$ cat src/rtl/battle_pkg.sv
// battle_pkg: shared types and constants for the battle datapath
package battle_pkg;
  typedef enum logic [1:0] {IDLE, MULT, SCALE, DONE} calc_state_t;
  localparam logic TRAINER_PLAYER = 1'b0;
  localparam logic TRAINER_AI = 1'b1;
  localparam logic [7:0] MOVE_POWER [4] = '{8'd40, 8'd60, 8'd80, 8'd120};
  function automatic logic [7:0] move_power(input logic [1:0] idx);
    return MOVE_POWER[idx];
  endfunction
endpackage

$ cat src/rtl/battle_datapath_mult.sv
// shift_add_mult8: 8x8->16 sequential shift-add multiplier, one multiplier bit per cycle
module shift_add_mult8 (
  input  logic        clk,
  input  logic        reset,
  input  logic        start,
  input  logic [7:0]  a,
  input  logic [7:0]  b,
  output logic        busy,
  output logic        done,
  output logic [15:0] product
);
  logic [15:0] mcand;
  logic [7:0]  mplier;
  logic [2:0]  cnt;
  // done marks the cycle consuming bit 7; product is final after that edge
  assign done = busy && cnt == 3'd7;
  always_ff @(posedge clk) begin
    if (reset) begin
      busy <= 1'b0;
      product <= '0;
      mcand <= '0;
      mplier <= '0;
      cnt <= '0;
    end else if (start && !busy) begin
      busy <= 1'b1;
      product <= '0;
      mcand <= {8'd0, a};
      mplier <= b;
      cnt <= '0;
    end else if (busy) begin
      product <= product + (mplier[0] ? mcand : 16'd0);
      mcand <= mcand << 1;
      mplier <= mplier >> 1;
      cnt <= cnt + 3'd1;
      busy <= !done;
    end
  end
endmodule

$ cat src/rtl/battle_datapath.sv
// battle_datapath: move/HP storage, multi-cycle damage calculation and edge-triggered damage apply
module battle_datapath
  import battle_pkg::*;
#(
  parameter int HP_W   = 8,
  parameter int MAX_HP = 200,
  parameter int P_ATK  = 40,
  parameter int P_DEF  = 20,
  parameter int AI_ATK = 36,
  parameter int AI_DEF = 16
) (
  input  logic            clk,
  input  logic            reset,
  input  logic            ld_move,
  input  logic [1:0]      p_move_sel,
  input  logic [1:0]      ai_move_sel,
  input  logic            calc_damage,
  input  logic            active_trainer,
  input  logic            apply_damage,
  input  logic            target,
  output logic            dmg_valid,
  output logic [HP_W-1:0] damage,
  output logic [HP_W-1:0] p_hp,
  output logic [HP_W-1:0] ai_hp,
  output logic            p_hp_zero,
  output logic            ai_hp_zero
);
  localparam logic [15:0]     DMG_MAX = 16'((1 << HP_W) - 1);
  localparam logic [HP_W-1:0] HP_INIT = HP_W'(MAX_HP);
  calc_state_t state, next;
  logic [1:0]      move_q;
  logic [7:0]      def_q;
  logic            apply_q, rise, start, mult_busy, mult_done;
  logic [7:0]      mcand, mplier;
  logic [15:0]     product, raw, dmg_raw;
  logic [HP_W-1:0] dmg_sat, p_next, ai_next;
  assign start  = state == IDLE && calc_damage;
  assign mcand  = active_trainer == TRAINER_AI ? move_power(ai_move_sel) : move_power(move_q);
  assign mplier = active_trainer == TRAINER_AI ? 8'(AI_ATK) : 8'(P_ATK);
  shift_add_mult8 u_mult (
    .clk(clk), .reset(reset), .start(start), .a(mcand), .b(mplier),
    .busy(mult_busy), .done(mult_done), .product(product)
  );
  always_comb begin
    next = (state == IDLE)  ? (calc_damage ? MULT : IDLE) :
           (state == MULT)  ? (mult_done ? SCALE : MULT) :
           (state == SCALE) ? DONE :
                              (calc_damage ? DONE : IDLE);
  end
  always_ff @(posedge clk) state <= reset ? IDLE : next;
  assign dmg_valid = state == DONE;
  // minimum damage is 1, then clamp to the HP range
  assign raw     = product >> 4;
  assign dmg_raw = raw > {8'd0, def_q} ? raw - {8'd0, def_q} : 16'd1;
  assign dmg_sat = dmg_raw > DMG_MAX ? DMG_MAX[HP_W-1:0] : dmg_raw[HP_W-1:0];
  assign rise    = apply_damage && !apply_q;
  assign p_next  = (rise && target == TRAINER_PLAYER) ? (p_hp > damage ? p_hp - damage : '0) : p_hp;
  assign ai_next = (rise && target == TRAINER_AI) ? (ai_hp > damage ? ai_hp - damage : '0) : ai_hp;
  always_ff @(posedge clk) begin
    if (reset) begin
      move_q <= '0;
      def_q <= '0;
      damage <= '0;
      apply_q <= 1'b0;
      p_hp <= HP_INIT;
      ai_hp <= HP_INIT;
      p_hp_zero <= 1'b0;
      ai_hp_zero <= 1'b0;
    end else begin
      if (ld_move && state == IDLE) move_q <= p_move_sel;
      if (start) def_q <= active_trainer == TRAINER_AI ? 8'(P_DEF) : 8'(AI_DEF);
      if (state == SCALE) damage <= dmg_sat;
      apply_q <= apply_damage;
      p_hp <= p_next;
      ai_hp <= ai_next;
      p_hp_zero <= p_next == '0;
      ai_hp_zero <= ai_next == '0;
    end
  end
endmodule

$ cat config.mk
export PLATFORM = asap7
export DESIGN_NAME = battle_datapath
export DESIGN_NICKNAME = d
export VERILOG_FILES = /design/src/rtl/battle_pkg.sv /design/src/rtl/battle_datapath_mult.sv /design/src/rtl/battle_datapath.sv
export SDC_FILE = /design/constraint.sdc
export NUM_CORES = 1
export LEC_CHECK = 0
export BUFFER_PORTS_ARGS = -buffer_cell BUFx2_ASAP7_75t_R
export CORE_MARGIN = 1
export CORE_UTILIZATION = 50
export CORNER = BC
export DETAILED_ROUTE_END_ITERATION = 8
export PLACE_DENSITY = 0.7
export SYNTH_ARGS = -nofsm -noshare
export SYNTH_HDL_FRONTEND = slang
export SYNTH_SLANG_ARGS = --single-unit
$ cat constraint.sdc
# times in ps, capacitances in fF
create_clock -name clk -period 1040 [get_ports clk]
set_input_delay 0 -clock clk [delete_from_list [all_inputs] [get_ports clk]]
set_output_delay 0 -clock clk [all_outputs]
set_load 5 [all_outputs]
==> run_results.csv, run 1 <==
group,metric,value,unit
outcome,status,"finished, violations left",
outcome,violations,"negative hold slack",
route,wl_m3,709,µm
timing,fin_worst_skew,4.299,ps
timing,hold_ws,-2.550,ps
die,start_util,50.92,%
die,die_x,14.32,µm
synthesis,synth_nets,643,
synthesis,yosysSeqAreaShare,27.30,%
cts,ctsResizeCount,0,
worst_hold_path,hold_class,"in2reg",
route,wl_m2,586,µm
worst_setup_path,path_delay_family,"simple AND/OR/NAND/NOR gates",
die,core_area,148.9,µm²
synthesis,synth-seq-cells,71,
cts,insertion_delay,49,ps
worst_setup_path,critPathMaxFanout,47,
worst_setup_path,r2r_slack,582,ps
synthesis,async_flop_share,0,%
timing,worstMarginPinSlew,248.0,ps
placement,port_buffers,37,
synthesis,ys_types,43,
timing,finalMaxSlewViolations,0,
timing,finalCritPeriodShare,44.08,%
synthesis,syn_avg_cell_area,0.1213,µm²
final_layout,drive_gt1_share,38.87,%
route,wire_per_inst,1.914,µm
final_layout,fin_util,54.52,%
grt,grt_max_degree,48,
route,drc,0,
synthesis,ys_warn_count,1,
worst_hold_path,hp-start,"reset",
placement,gp_congestion,0.5321,
worst_setup_path,cp_cell_sequence,"OR3x2 -> OA21x2 -> OAI21x1 -> FAx1 -> OR2x2 -> AO32x1 -> AO21x1 -> AO221x1 -> AO21x1 -> NAND2x1 -> AND3x1 -> XNOR2x2 -> AND2x2",
route,ant_nets,0,
worst_setup_path,cp.buffers_inverters,0,
timing,slew_headroom,22.51,%
worst_setup_path,cp.arrival,499,ps
worst_setup_path,critPathKind,"reg2reg",
synthesis,synth_area,75.83,µm²
cts,htree_levels,3,
die,design.die.area,204.9,µm²
route,vias,5532,
synthesis,dominantRegCellSynth,"DFFHQNx1",
worst_setup_path,rr_worst_depth,13,
cts,cts_buffer_depth,2,
placement,dp_hpwl,1027,µm
worst_hold_path,hold_path_end,"u_mult.mcand[3]",
synthesis,synthCells,625,
final_layout,final_nets,669,
grt,grt-ovfl-total,0,
grt,grt_pass1_wl,2347,µm
route,drt-pass1-iter-count,4,
flow_run,max_cap_viol_count,0,
timing,worst_slack,581.6,ps
grt,grt_pass1_vias,5130,
route,drtIter0Drc,104,
worst_setup_path,crit_top_cell,"AO21x1",
timing,period_minus_slack,458.4,ps
grt,grt_usage,8.559,%
timing,setup_viol,0,
timing,hold_viol_final,1,
timing,fmaxAchievable,2.181,GHz
timing,finalSetupTns,0,ps
placement,pre_cts_ws,582.4,ps
timing,rsz0062_at_grt,"no",
die,num_io_pins,38,
cts,numClockSinks,71,
worst_hold_path,hold_path_depth,2,
worst_setup_path,cp-start-kind,"flop",
final_layout,num_antenna_cells,0,
cts,cts_tree,"built",
pwr,p_leak,0.05541,µW
worst_setup_path,r2r-start,"u_mult.mplier[0]",
worst_setup_path,cp.required,1080,ps
cts,cts_buffers,9,
route,drt-vias-per-instance,7.416,
route,wl,1428,µm
route,wl_m4,94,µm
worst_setup_path,crit_path_top_delay_cell,"DFFHQNx1",
final_layout,area_delta_synth_final,7.075,%
pwr,max-vdd-ir-drop,780.2,µV
worst_setup_path,r2r-end,"u_mult.product[12]",
pwr,power_density,2813,nW/µm²
worst_setup_path,setup.worst_path.end_class,"flop",
cts,root_buffer,"BUFx4",
cts,cts.clk_slew.worst_paths,18,ps
die,rows,45,
die,die_y,14.32,µm
worst_setup_path,slowest_delay,128,ps
[flip-flops by register name, indices dropped and copies added, names as in the netlist]
signal / flops
u_mult.mcand: 14
u_mult.product: 14
ai_hp: 8
damage: 8
p_hp: 8
u_mult.mplier: 6
u_mult.cnt: 3
def_q: 2
move_q: 2
state: 2
ai_hp_zero: 1
apply_q: 1
p_hp_zero: 1
u_mult.busy: 1
[synth_stat cells, types with 5 or more instances]
cell type / count / area (µm²)
OAI21x1: 15 / 1.750
OA21x2: 31 / 3.164
OR2x2: 20 / 1.750
AND5x1: 6 / 0.6998
OA211x2: 29 / 3.383
AND4x1: 7 / 0.7144
BUFx3: 8 / 0.6998
OR3x1: 36 / 3.149
MAJx2: 14 / 1.837
AO32x1: 5 / 0.5832
OR5x1: 5 / 0.5832
BUFx2: 31 / 2.260
INVx1: 64 / 2.799
AND2x2: 28 / 2.449
XOR2x2: 7 / 1.123
AOI21x1: 9 / 1.050
AND3x1: 22 / 1.925
AO221x1: 5 / 0.7290
OR4x1: 8 / 0.8165
NOR2x1: 43 / 3.762
AO21x1: 36 / 3.149
XNOR2x2: 38 / 6.094
DFFHQNx1: 71 / 20.70
FAx1: 7 / 1.429
NAND2x1: 44 / 3.849
[where the power goes]
part	switching, µW	internal (µW)	total (µW)
clock network	38.2	43.2	81.3
registers	5.63	107	113
logic	18.1	15.9	34.0
total	61.9	166	228
[per-layer routing]
layer,global-route usage (%),vias up,part of all wire [%]
M7,0,-,0
M6,0,0,0
M5,2.730,0,2.6
M4,2.046,46,6.6
M3,16.92,259,50
M2,19.87,3052,41
M1,-,2175,-
[worst max-delay path by stage]
stage | from | to | slack, ps | cells after the start
floorplan | u_mult.mplier[0] | u_mult.product[12] | 619 | 16
global placement | u_mult.mplier[0] | u_mult.product[12] | 590 | 13
detailed placement | u_mult.mplier[0] | u_mult.product[12] | 582 | 13
CTS | u_mult.mplier[0] | u_mult.product[12] | 585 | 13
global route | u_mult.mplier[0] | u_mult.product[12] | 566 | 13
finish | u_mult.mplier[0] | u_mult.product[12] | 582 | 13
[layout make-up]
cell class                 count  area (µm²)
clock buffer                  15       1.852
clock inverter                 1     0.07290
fill                         791       67.74
inverter                      66       2.916
multi-input combinational    446       48.86
sequential                    71       20.70
tap                           90       2.624
timing repair buffer          57       4.170
[placed cells by master (no fill, tap or decap), types with 3 or more instances in the layout]
master	Yosys	layout
AND2x2	28	28
AND3x1	22	22
AND4x1	7	7
AND5x1	6	6
AO211x2	4	4
AO21x1	36	36
AO221x1	5	5
AO22x1	3	3
AO32x1	5	5
AOI211x1	3	3
AOI21x1	9	9
AOI22x1	4	4
BUFx2	31	58
BUFx4	1	9
BUFx4f	0	3
DFFHQNx1	71	71
FAx1	7	7
INVx1	64	64
MAJx2	14	14
NAND2x1	44	44
NAND3x1	4	4
NOR2x1	43	43
OA211x2	29	29
OA21x2	31	31
OAI21x1	15	15
OR2x2	20	20
OR3x1	36	36
OR4x1	8	8
OR5x1	5	5
XNOR2x2	38	38
XOR2x2	7	7
[stage by stage]
| step | total power, µW | std cells | hold slack, ps | cell area, µm² |
|---|---|---|---|---|
| finish | 228.4 | 746 | -2.550 | 81.20 |
| global route | 234.0 | 746 | 0.4422 | 81.20 |
| CTS | 229.4 | 746 | 2.230 | 81.20 |
| detailed placement | 149.1 | 711 | 22.84 | 77.89 |
| global placement | 148.6 | 711 | 22.50 | 77.89 |
| floorplan | 145.8 | 625 | 2.964 | 75.83 |
[worst reg2reg max path: cells and delay by family, from the launching register on]
kind,cells,stage delay [ps]
flip-flops,1,128
AO/OA/AOI/OAI,6,132
adder cells (fa/ha/maj),1,34
AND/OR/NAND/NOR,5,136
XOR/XNOR,1,21
[kinds of logic after synthesis]
logic type / share of synthesized area (%)
adder cells (fa/ha/maj): 4.307
AND/OR/NAND/NOR: 28.13
buffers and inverters: 8.268
AO/OA/AOI/OAI: 22.48
flip-flops: 27.30
XOR/XNOR: 9.517
[timing repair]
item / in CTS / in global routing
endpoints found under the hold margin: 16 / 0
hold buffers: 19 / 0
setup buffers: 0 / 0
No activity file was read; power rests on OpenSTA's default activity.
==> run 2: changes to the inputs <==
--- a/config.mk
+++ b/config.mk
@@ -10,7 +10,7 @@
 export CORE_UTILIZATION = 50
 export CORNER = BC
 export DETAILED_ROUTE_END_ITERATION = 8
-export PLACE_DENSITY = 0.7
+export PLACE_DENSITY = 0.72
 export SYNTH_ARGS = -nofsm -noshare
 export SYNTH_HDL_FRONTEND = slang
 export SYNTH_SLANG_ARGS = --single-unit
==> constraint.sdc (replaced) <==
# times in ps, capacitances in fF
create_clock -name clk -period 413 [get_ports clk]
set_input_delay 0 -clock clk [delete_from_list [all_inputs] [get_ports clk]]
set_output_delay 0 -clock clk [all_outputs]
set_load 5 [all_outputs]
==> run_results.csv, run 2 (synthesized netlist as in run 1, its figures left out) <==
group,metric,value,unit
worst_hold_path,hold_path_depth,2,
pwr,power_density,6994,nW/µm²
worst_setup_path,cp.arrival,397,ps
outcome,status,"completed",
die,design.die.area,204.9,µm²
route,vias,5458,
die,rows,45,
final_layout,num_antenna_cells,0,
worst_hold_path,hp-start,"reset",
cts,root_buffer,"BUFx4",
grt,grt_max_degree,47,
cts,htree_levels,3,
route,drt-vias-per-instance,7.307,
cts,cts_tree,"built",
timing,hold_viol_final,0,
worst_setup_path,cp.required,454,ps
route,drtIter0Drc,121,
final_layout,area_delta_synth_final,7.190,%
route,wl,1404,µm
worst_hold_path,hold_class,"in2reg",
die,core_area,148.9,µm²
die,start_util,50.92,%
final_layout,drive_gt1_share,38.96,%
timing,fin_worst_skew,3.158,ps
cts,cts_buffers,9,
timing,rsz0062_at_grt,"no",
cts,cts_buffer_depth,2,
worst_setup_path,r2r-start,"u_mult.product[4]",
cts,numClockSinks,71,
die,die_y,14.32,µm
final_layout,nFillCells,786,
pwr,max-vdd-ir-drop,2017,µV
worst_hold_path,hold_path_end,"u_mult.mcand[3]",
route,drc,0,
worst_setup_path,critPathKind,"reg2reg",
cts,ctsResizeCount,0,
pwr,p_leak,0.05569,µW
timing,finalCritPeriodShare,86.19,%
die,die_x,14.32,µm
timing,worstMarginPinSlew,142.6,ps
worst_setup_path,setup.worst_path.end_class,"flop",
route,wire_per_inst,1.880,µm
worst_setup_path,cp-start-kind,"flop",
timing,finalSetupTns,0,ps
placement,place_inst,713,
timing,finalMaxSlewViolations,0,
timing,fmaxAchievable,2.809,GHz
route,drt-pass1-iter-count,4,
timing,setup_viol,0,
placement,gp_congestion,0.5193,
final_layout,final_nets,670,
cts,insertion_delay,48,ps
flow_run,max_cap_viol_count,0,
route,ant_nets,0,
final_layout,reg.largest.list,"u_mult.mcand x14, u_mult.product x14",
worst_setup_path,r2r-end,"u_mult.product[12]",
die,num_io_pins,38,
grt,grt_usage,8.600,%
worst_setup_path,rr_worst_depth,13,
grt,grt-ovfl-total,0,
worst_setup_path,critPathMaxFanout,6,
cts,cts.clk_slew.worst_paths,18,ps
placement,port_buffers,37,
timing,slew_headroom,55.44,%
final_layout,most-common-layout-cells,"71 x DFFHQNx1, 64 x INVx1, 56 x BUFx2",
timing,period_minus_slack,356.0,ps
final_layout,multi_input_area,48.86,µm²
worst_setup_path,r2r_slack,57,ps
final_layout,finalNonFillerCells,747,
final_layout,ff_latch_area,20.70,µm²
grt,grt_pass1_wl,2379,µm
final_layout,final_common_cell,"DFFHQNx1",
grt,grt_pass1_vias,5208,
placement,dp_hpwl,1030,µm
==> run 2: layout make-up <==
class / instances / area share, %
flip-flops and latches: 71 / 25.47
clock buffers: 13 / 1.937
inverters: 66 / 3.587
multi-input cells: 446 / 60.11
repair buffers: 58 / 5.327
well taps: 90 / 3.229
clock inverters: 3 / 0.3408
==> run 2: how the worst max path moves through the flow <==
stage	startpoint	to	slack, ps	depth (start not counted)
2_1_floorplan	u_mult.mplier[0]	u_mult.product[12]	2	16
3_3_place_gp	u_mult.product[4]	u_mult.product[12]	60	13
3_5_place_dp	u_mult.mcand[4]	u_mult.product[12]	56	13
4_1_cts	u_mult.product[4]	u_mult.product[12]	59	13
5_1_grt	u_mult.mplier[0]	u_mult.product[12]	46	13
6_report	u_mult.product[4]	u_mult.product[12]	57	13
==> run 2: through the flow <==
step	area [µm²]	utilization (%)	total power (µW)	setup slack [ps]	hold slack, ps
floorplan	75.85	-	367.0	1.969	2.964
global placement	78.12	52.45	374.3	59.62	22.41
detailed placement	78.12	52.45	375.1	55.95	22.53
CTS	81.28	54.58	570.5	58.79	2.322
global route	81.28	54.58	583.2	46.34	2.496
finish	81.28	54.58	568.5	57.05	2.145
==> run 2: power breakdown <==
part | switching, µW | internal [µW] | total (µW)
Sequential | 15.0 | 270 | 285
Combinational | 44.4 | 39.8 | 84.2
Clock | 101 | 98.4 | 199
Total | 160 | 408 | 569
==> run 2: worst max-delay path, stage by stage (launching register included) <==
cell and delay (ps):
DFFHQNx1 52, XNOR2x2 30, OR3x1 24, OAI21x1 14, FAx1 35, OR2x2 27
AO32x1 28, AO21x1 22, AO221x1 25, AO21x1 22, NAND2x1 13, AND3x1 20
XNOR2x2 21, AND2x2 14
==> run 2: what timing repair did <==
action | in CTS | in global routing
setup buffers | 0 | 0
setup endpoints to repair | 0 | 0
hold endpoints to repair | 16 | 0
hold buffers | 18 | 0
==> run 2: per-layer routing <==
metal / wire length (µm) / global-route usage, % / vias to the layer above
M1: - / - / 2179
M2: 557 / 19.40 / 3003
M3: 715 / 17.72 / 241
M4: 100 / 1.874 / 35
M5: 30 / 2.591 / 0
M6: 0 / 0 / 0
M7: 0 / 0 / -
==> run 3: changes to the inputs <==
--- a/config.mk
+++ b/config.mk
@@ -6,11 +6,14 @@
 export NUM_CORES = 1
 export LEC_CHECK = 0
 export BUFFER_PORTS_ARGS = -buffer_cell BUFx2_ASAP7_75t_R
+export CAP_MARGIN = 20
+export CELL_PAD_IN_SITES_DETAIL_PLACEMENT = 1
+export CELL_PAD_IN_SITES_GLOBAL_PLACEMENT = 2
 export CORE_MARGIN = 1
-export CORE_UTILIZATION = 50
+export CORE_UTILIZATION = 36
 export CORNER = BC
 export DETAILED_ROUTE_END_ITERATION = 8
-export PLACE_DENSITY = 0.72
+export PLACE_DENSITY = 0.78
 export SYNTH_ARGS = -nofsm -noshare
 export SYNTH_HDL_FRONTEND = slang
 export SYNTH_SLANG_ARGS = --single-unit
==> run_results.csv, run 3 (synthesized netlist as in run 1, its figures left out) <==
group,metric,value,unit
timing,worstMarginPinSlew,114.3,ps
timing,fin_worst_skew,3.933,ps
pwr,max-vdd-ir-drop,3352,µV
timing,finalMaxSlewViolations,0,
die,die_x,16.51,µm
timing,fmaxAchievable,2.795,GHz
cts,insertion_delay,49,ps
route,drt-vias-per-instance,7.103,
die,rows,53,
route,drc,0,
worst_setup_path,r2r_slack,55,ps
flow_run,max_cap_viol_count,0,
timing,hold_viol_final,0,
cts,cts_buffers,9,
grt,grt_pass1_vias,5370,
route,wl_m3,829,µm
route,wl_m2,686,µm
final_layout,area_delta_synth_final,8.978,%
cts,numClockSinks,71,
worst_setup_path,r2r-end,"u_mult.product[12]",
worst_setup_path,critPathKind,"reg2reg",
timing,slew_headroom,64.28,%
placement,place_inst,733,
worst_setup_path,cp.buffers_inverters,0,
route,wl,1631,µm
grt,grt_pass1_wl,2616,µm
route,ant_nets,0,
route,drtIter0Drc,108,
outcome,status,"completed",
pwr,power_density,7443,nW/µm²
cts,cts_hold_buffers,19,
worst_setup_path,path_delay_family,"compound AO/OA/AOI/OAI gates",
worst_hold_path,hold_path_depth,5,
placement,gp_congestion,0.5571,
die,start_util,36.62,%
worst_setup_path,critPathMaxFanout,6,
worst_hold_path,hold_path_end,"ai_hp[4]",
worst_setup_path,rr_worst_depth,13,
final_layout,num_antenna_cells,0,
final_layout,most-common-layout-cells,"71 x DFFHQNx1, 64 x INVx1, 56 x BUFx2",
final_layout,fin_util,39.90,%
final_layout,reg.largest.list,"u_mult.mcand x14, u_mult.product x14",
final_layout,drive_gt1_share,39.33,%
die,core_area,207.1,µm²
final_layout,final_nets,675,
final_layout,finalNonFillerCells,767,
timing,finalCritPeriodShare,86.63,%
placement,place_area,78.94,µm²
worst_setup_path,cp.required,455,ps
final_layout,final_common_cell,"DFFHQNx1",
timing,rsz0062_at_grt,"no",
worst_hold_path,hp-start,"target",
timing,finalSetupTns,0,ps
final_layout,final_area,82.64,µm²
die,design.die.area,272.7,µm²
route,drt-pass1-iter-count,3,
grt,grt_max_degree,44,
cts,htree_levels,3,
worst_setup_path,crit_path_top_delay_cell,"DFFHQNx1",
final_layout,nFillCells,1307,
route,wl_m4,82,µm
timing,period_minus_slack,357.8,ps
cts,cts_setup_buffers,0,
worst_setup_path,slowest_delay,52,ps
die,num_io_pins,38,
worst_setup_path,cp-start-kind,"flop",
timing,hold_ws,3.719,ps
cts,cts_tree,"built",
worst_setup_path,r2r-start,"u_mult.mcand[4]",
timing,setup_viol,0,
pwr,p_leak,0.05676,µW
placement,port_buffers,37,
worst_setup_path,cp.arrival,399,ps
die,die_y,16.51,µm
grt,grt-ovfl-total,0,
worst_setup_path,cp_cell_sequence,"XNOR2x2 -> OR3x1 -> OAI21x1 -> FAx1 -> OR2x2 -> AO32x1 -> AO21x1 -> AO221x1 -> AO21x1 -> NAND2x1 -> AND3x1 -> XNOR2x2 -> AND2x2",
route,wire_per_inst,2.126,µm
cts,cts_buffer_depth,2,
worst_hold_path,hold_class,"in2reg",
cts,root_buffer,"BUFx4",
worst_setup_path,setup.worst_path.end_class,"flop",
grt,grt_usage,7.523,%
cts,ctsResizeCount,0,
placement,dp_hpwl,1210,µm
cts,cts.clk_slew.worst_paths,20,ps
route,vias,5448,
[run 3: cell type report]
type                            instances  area, µm²  area share (%)
Inverter                               66      2.916           3.529
Clock buffer                           13      2.143           2.594
Multi-Input combinational cell        446      48.86           59.12
Clock inverter                          2     0.1750          0.2117
Sequential cell                        71      20.70           25.05
Timing Repair Buffer                   63      4.753           5.752
Tap cell                              106      3.091           3.740
[run 3: worst max-delay path by stage]
stage / cells past startpoint / from / slack, ps / endpoint
after global routing: 13 / u_mult.product[4] / 41 / u_mult.product[12]
after detailed placement: 13 / u_mult.mcand[4] / 53 / u_mult.product[12]
after floorplan: 16 / u_mult.mplier[0] / 2 / u_mult.product[12]
after global placement: 13 / u_mult.mcand[4] / 58 / u_mult.product[12]
final: 13 / u_mult.mcand[4] / 55 / u_mult.product[12]
after CTS: 13 / u_mult.mcand[4] / 54 / u_mult.product[12]
[run 3: tightest hold or removal path: stages]
cell,delay (ps)
BUFx2,10
BUFx2,14
NAND3x1,20
AOI22x1,14
NOR2x1,7
[run 3: power breakdown]
group          internal [µW]  total (µW)  switching [µW]
clock network            141         244             102
registers                270         284            14.2
logic                   40.3        87.0            46.6
total                    452         615             163
[run 3: layer usage]
layer	up-vias	part of all wire (%)	GRT usage, %
M1	2186	-	-
M2	3056	42	16.81
M3	171	51	15.96
M4	35	5.0	1.715
M5	0	2.0	1.823
M6	0	0	0
M7	-	0	0
[run 3: per-stage QoR]
stage          total power [µW]  worst slack [ps]
3_3_place_gp              376.2             57.59
5_1_grt                   630.3             40.67
2_1_floorplan             367.0             1.969
3_5_place_dp              377.3             52.57
6_report                  615.1             55.24
4_1_cts                   619.3             53.86
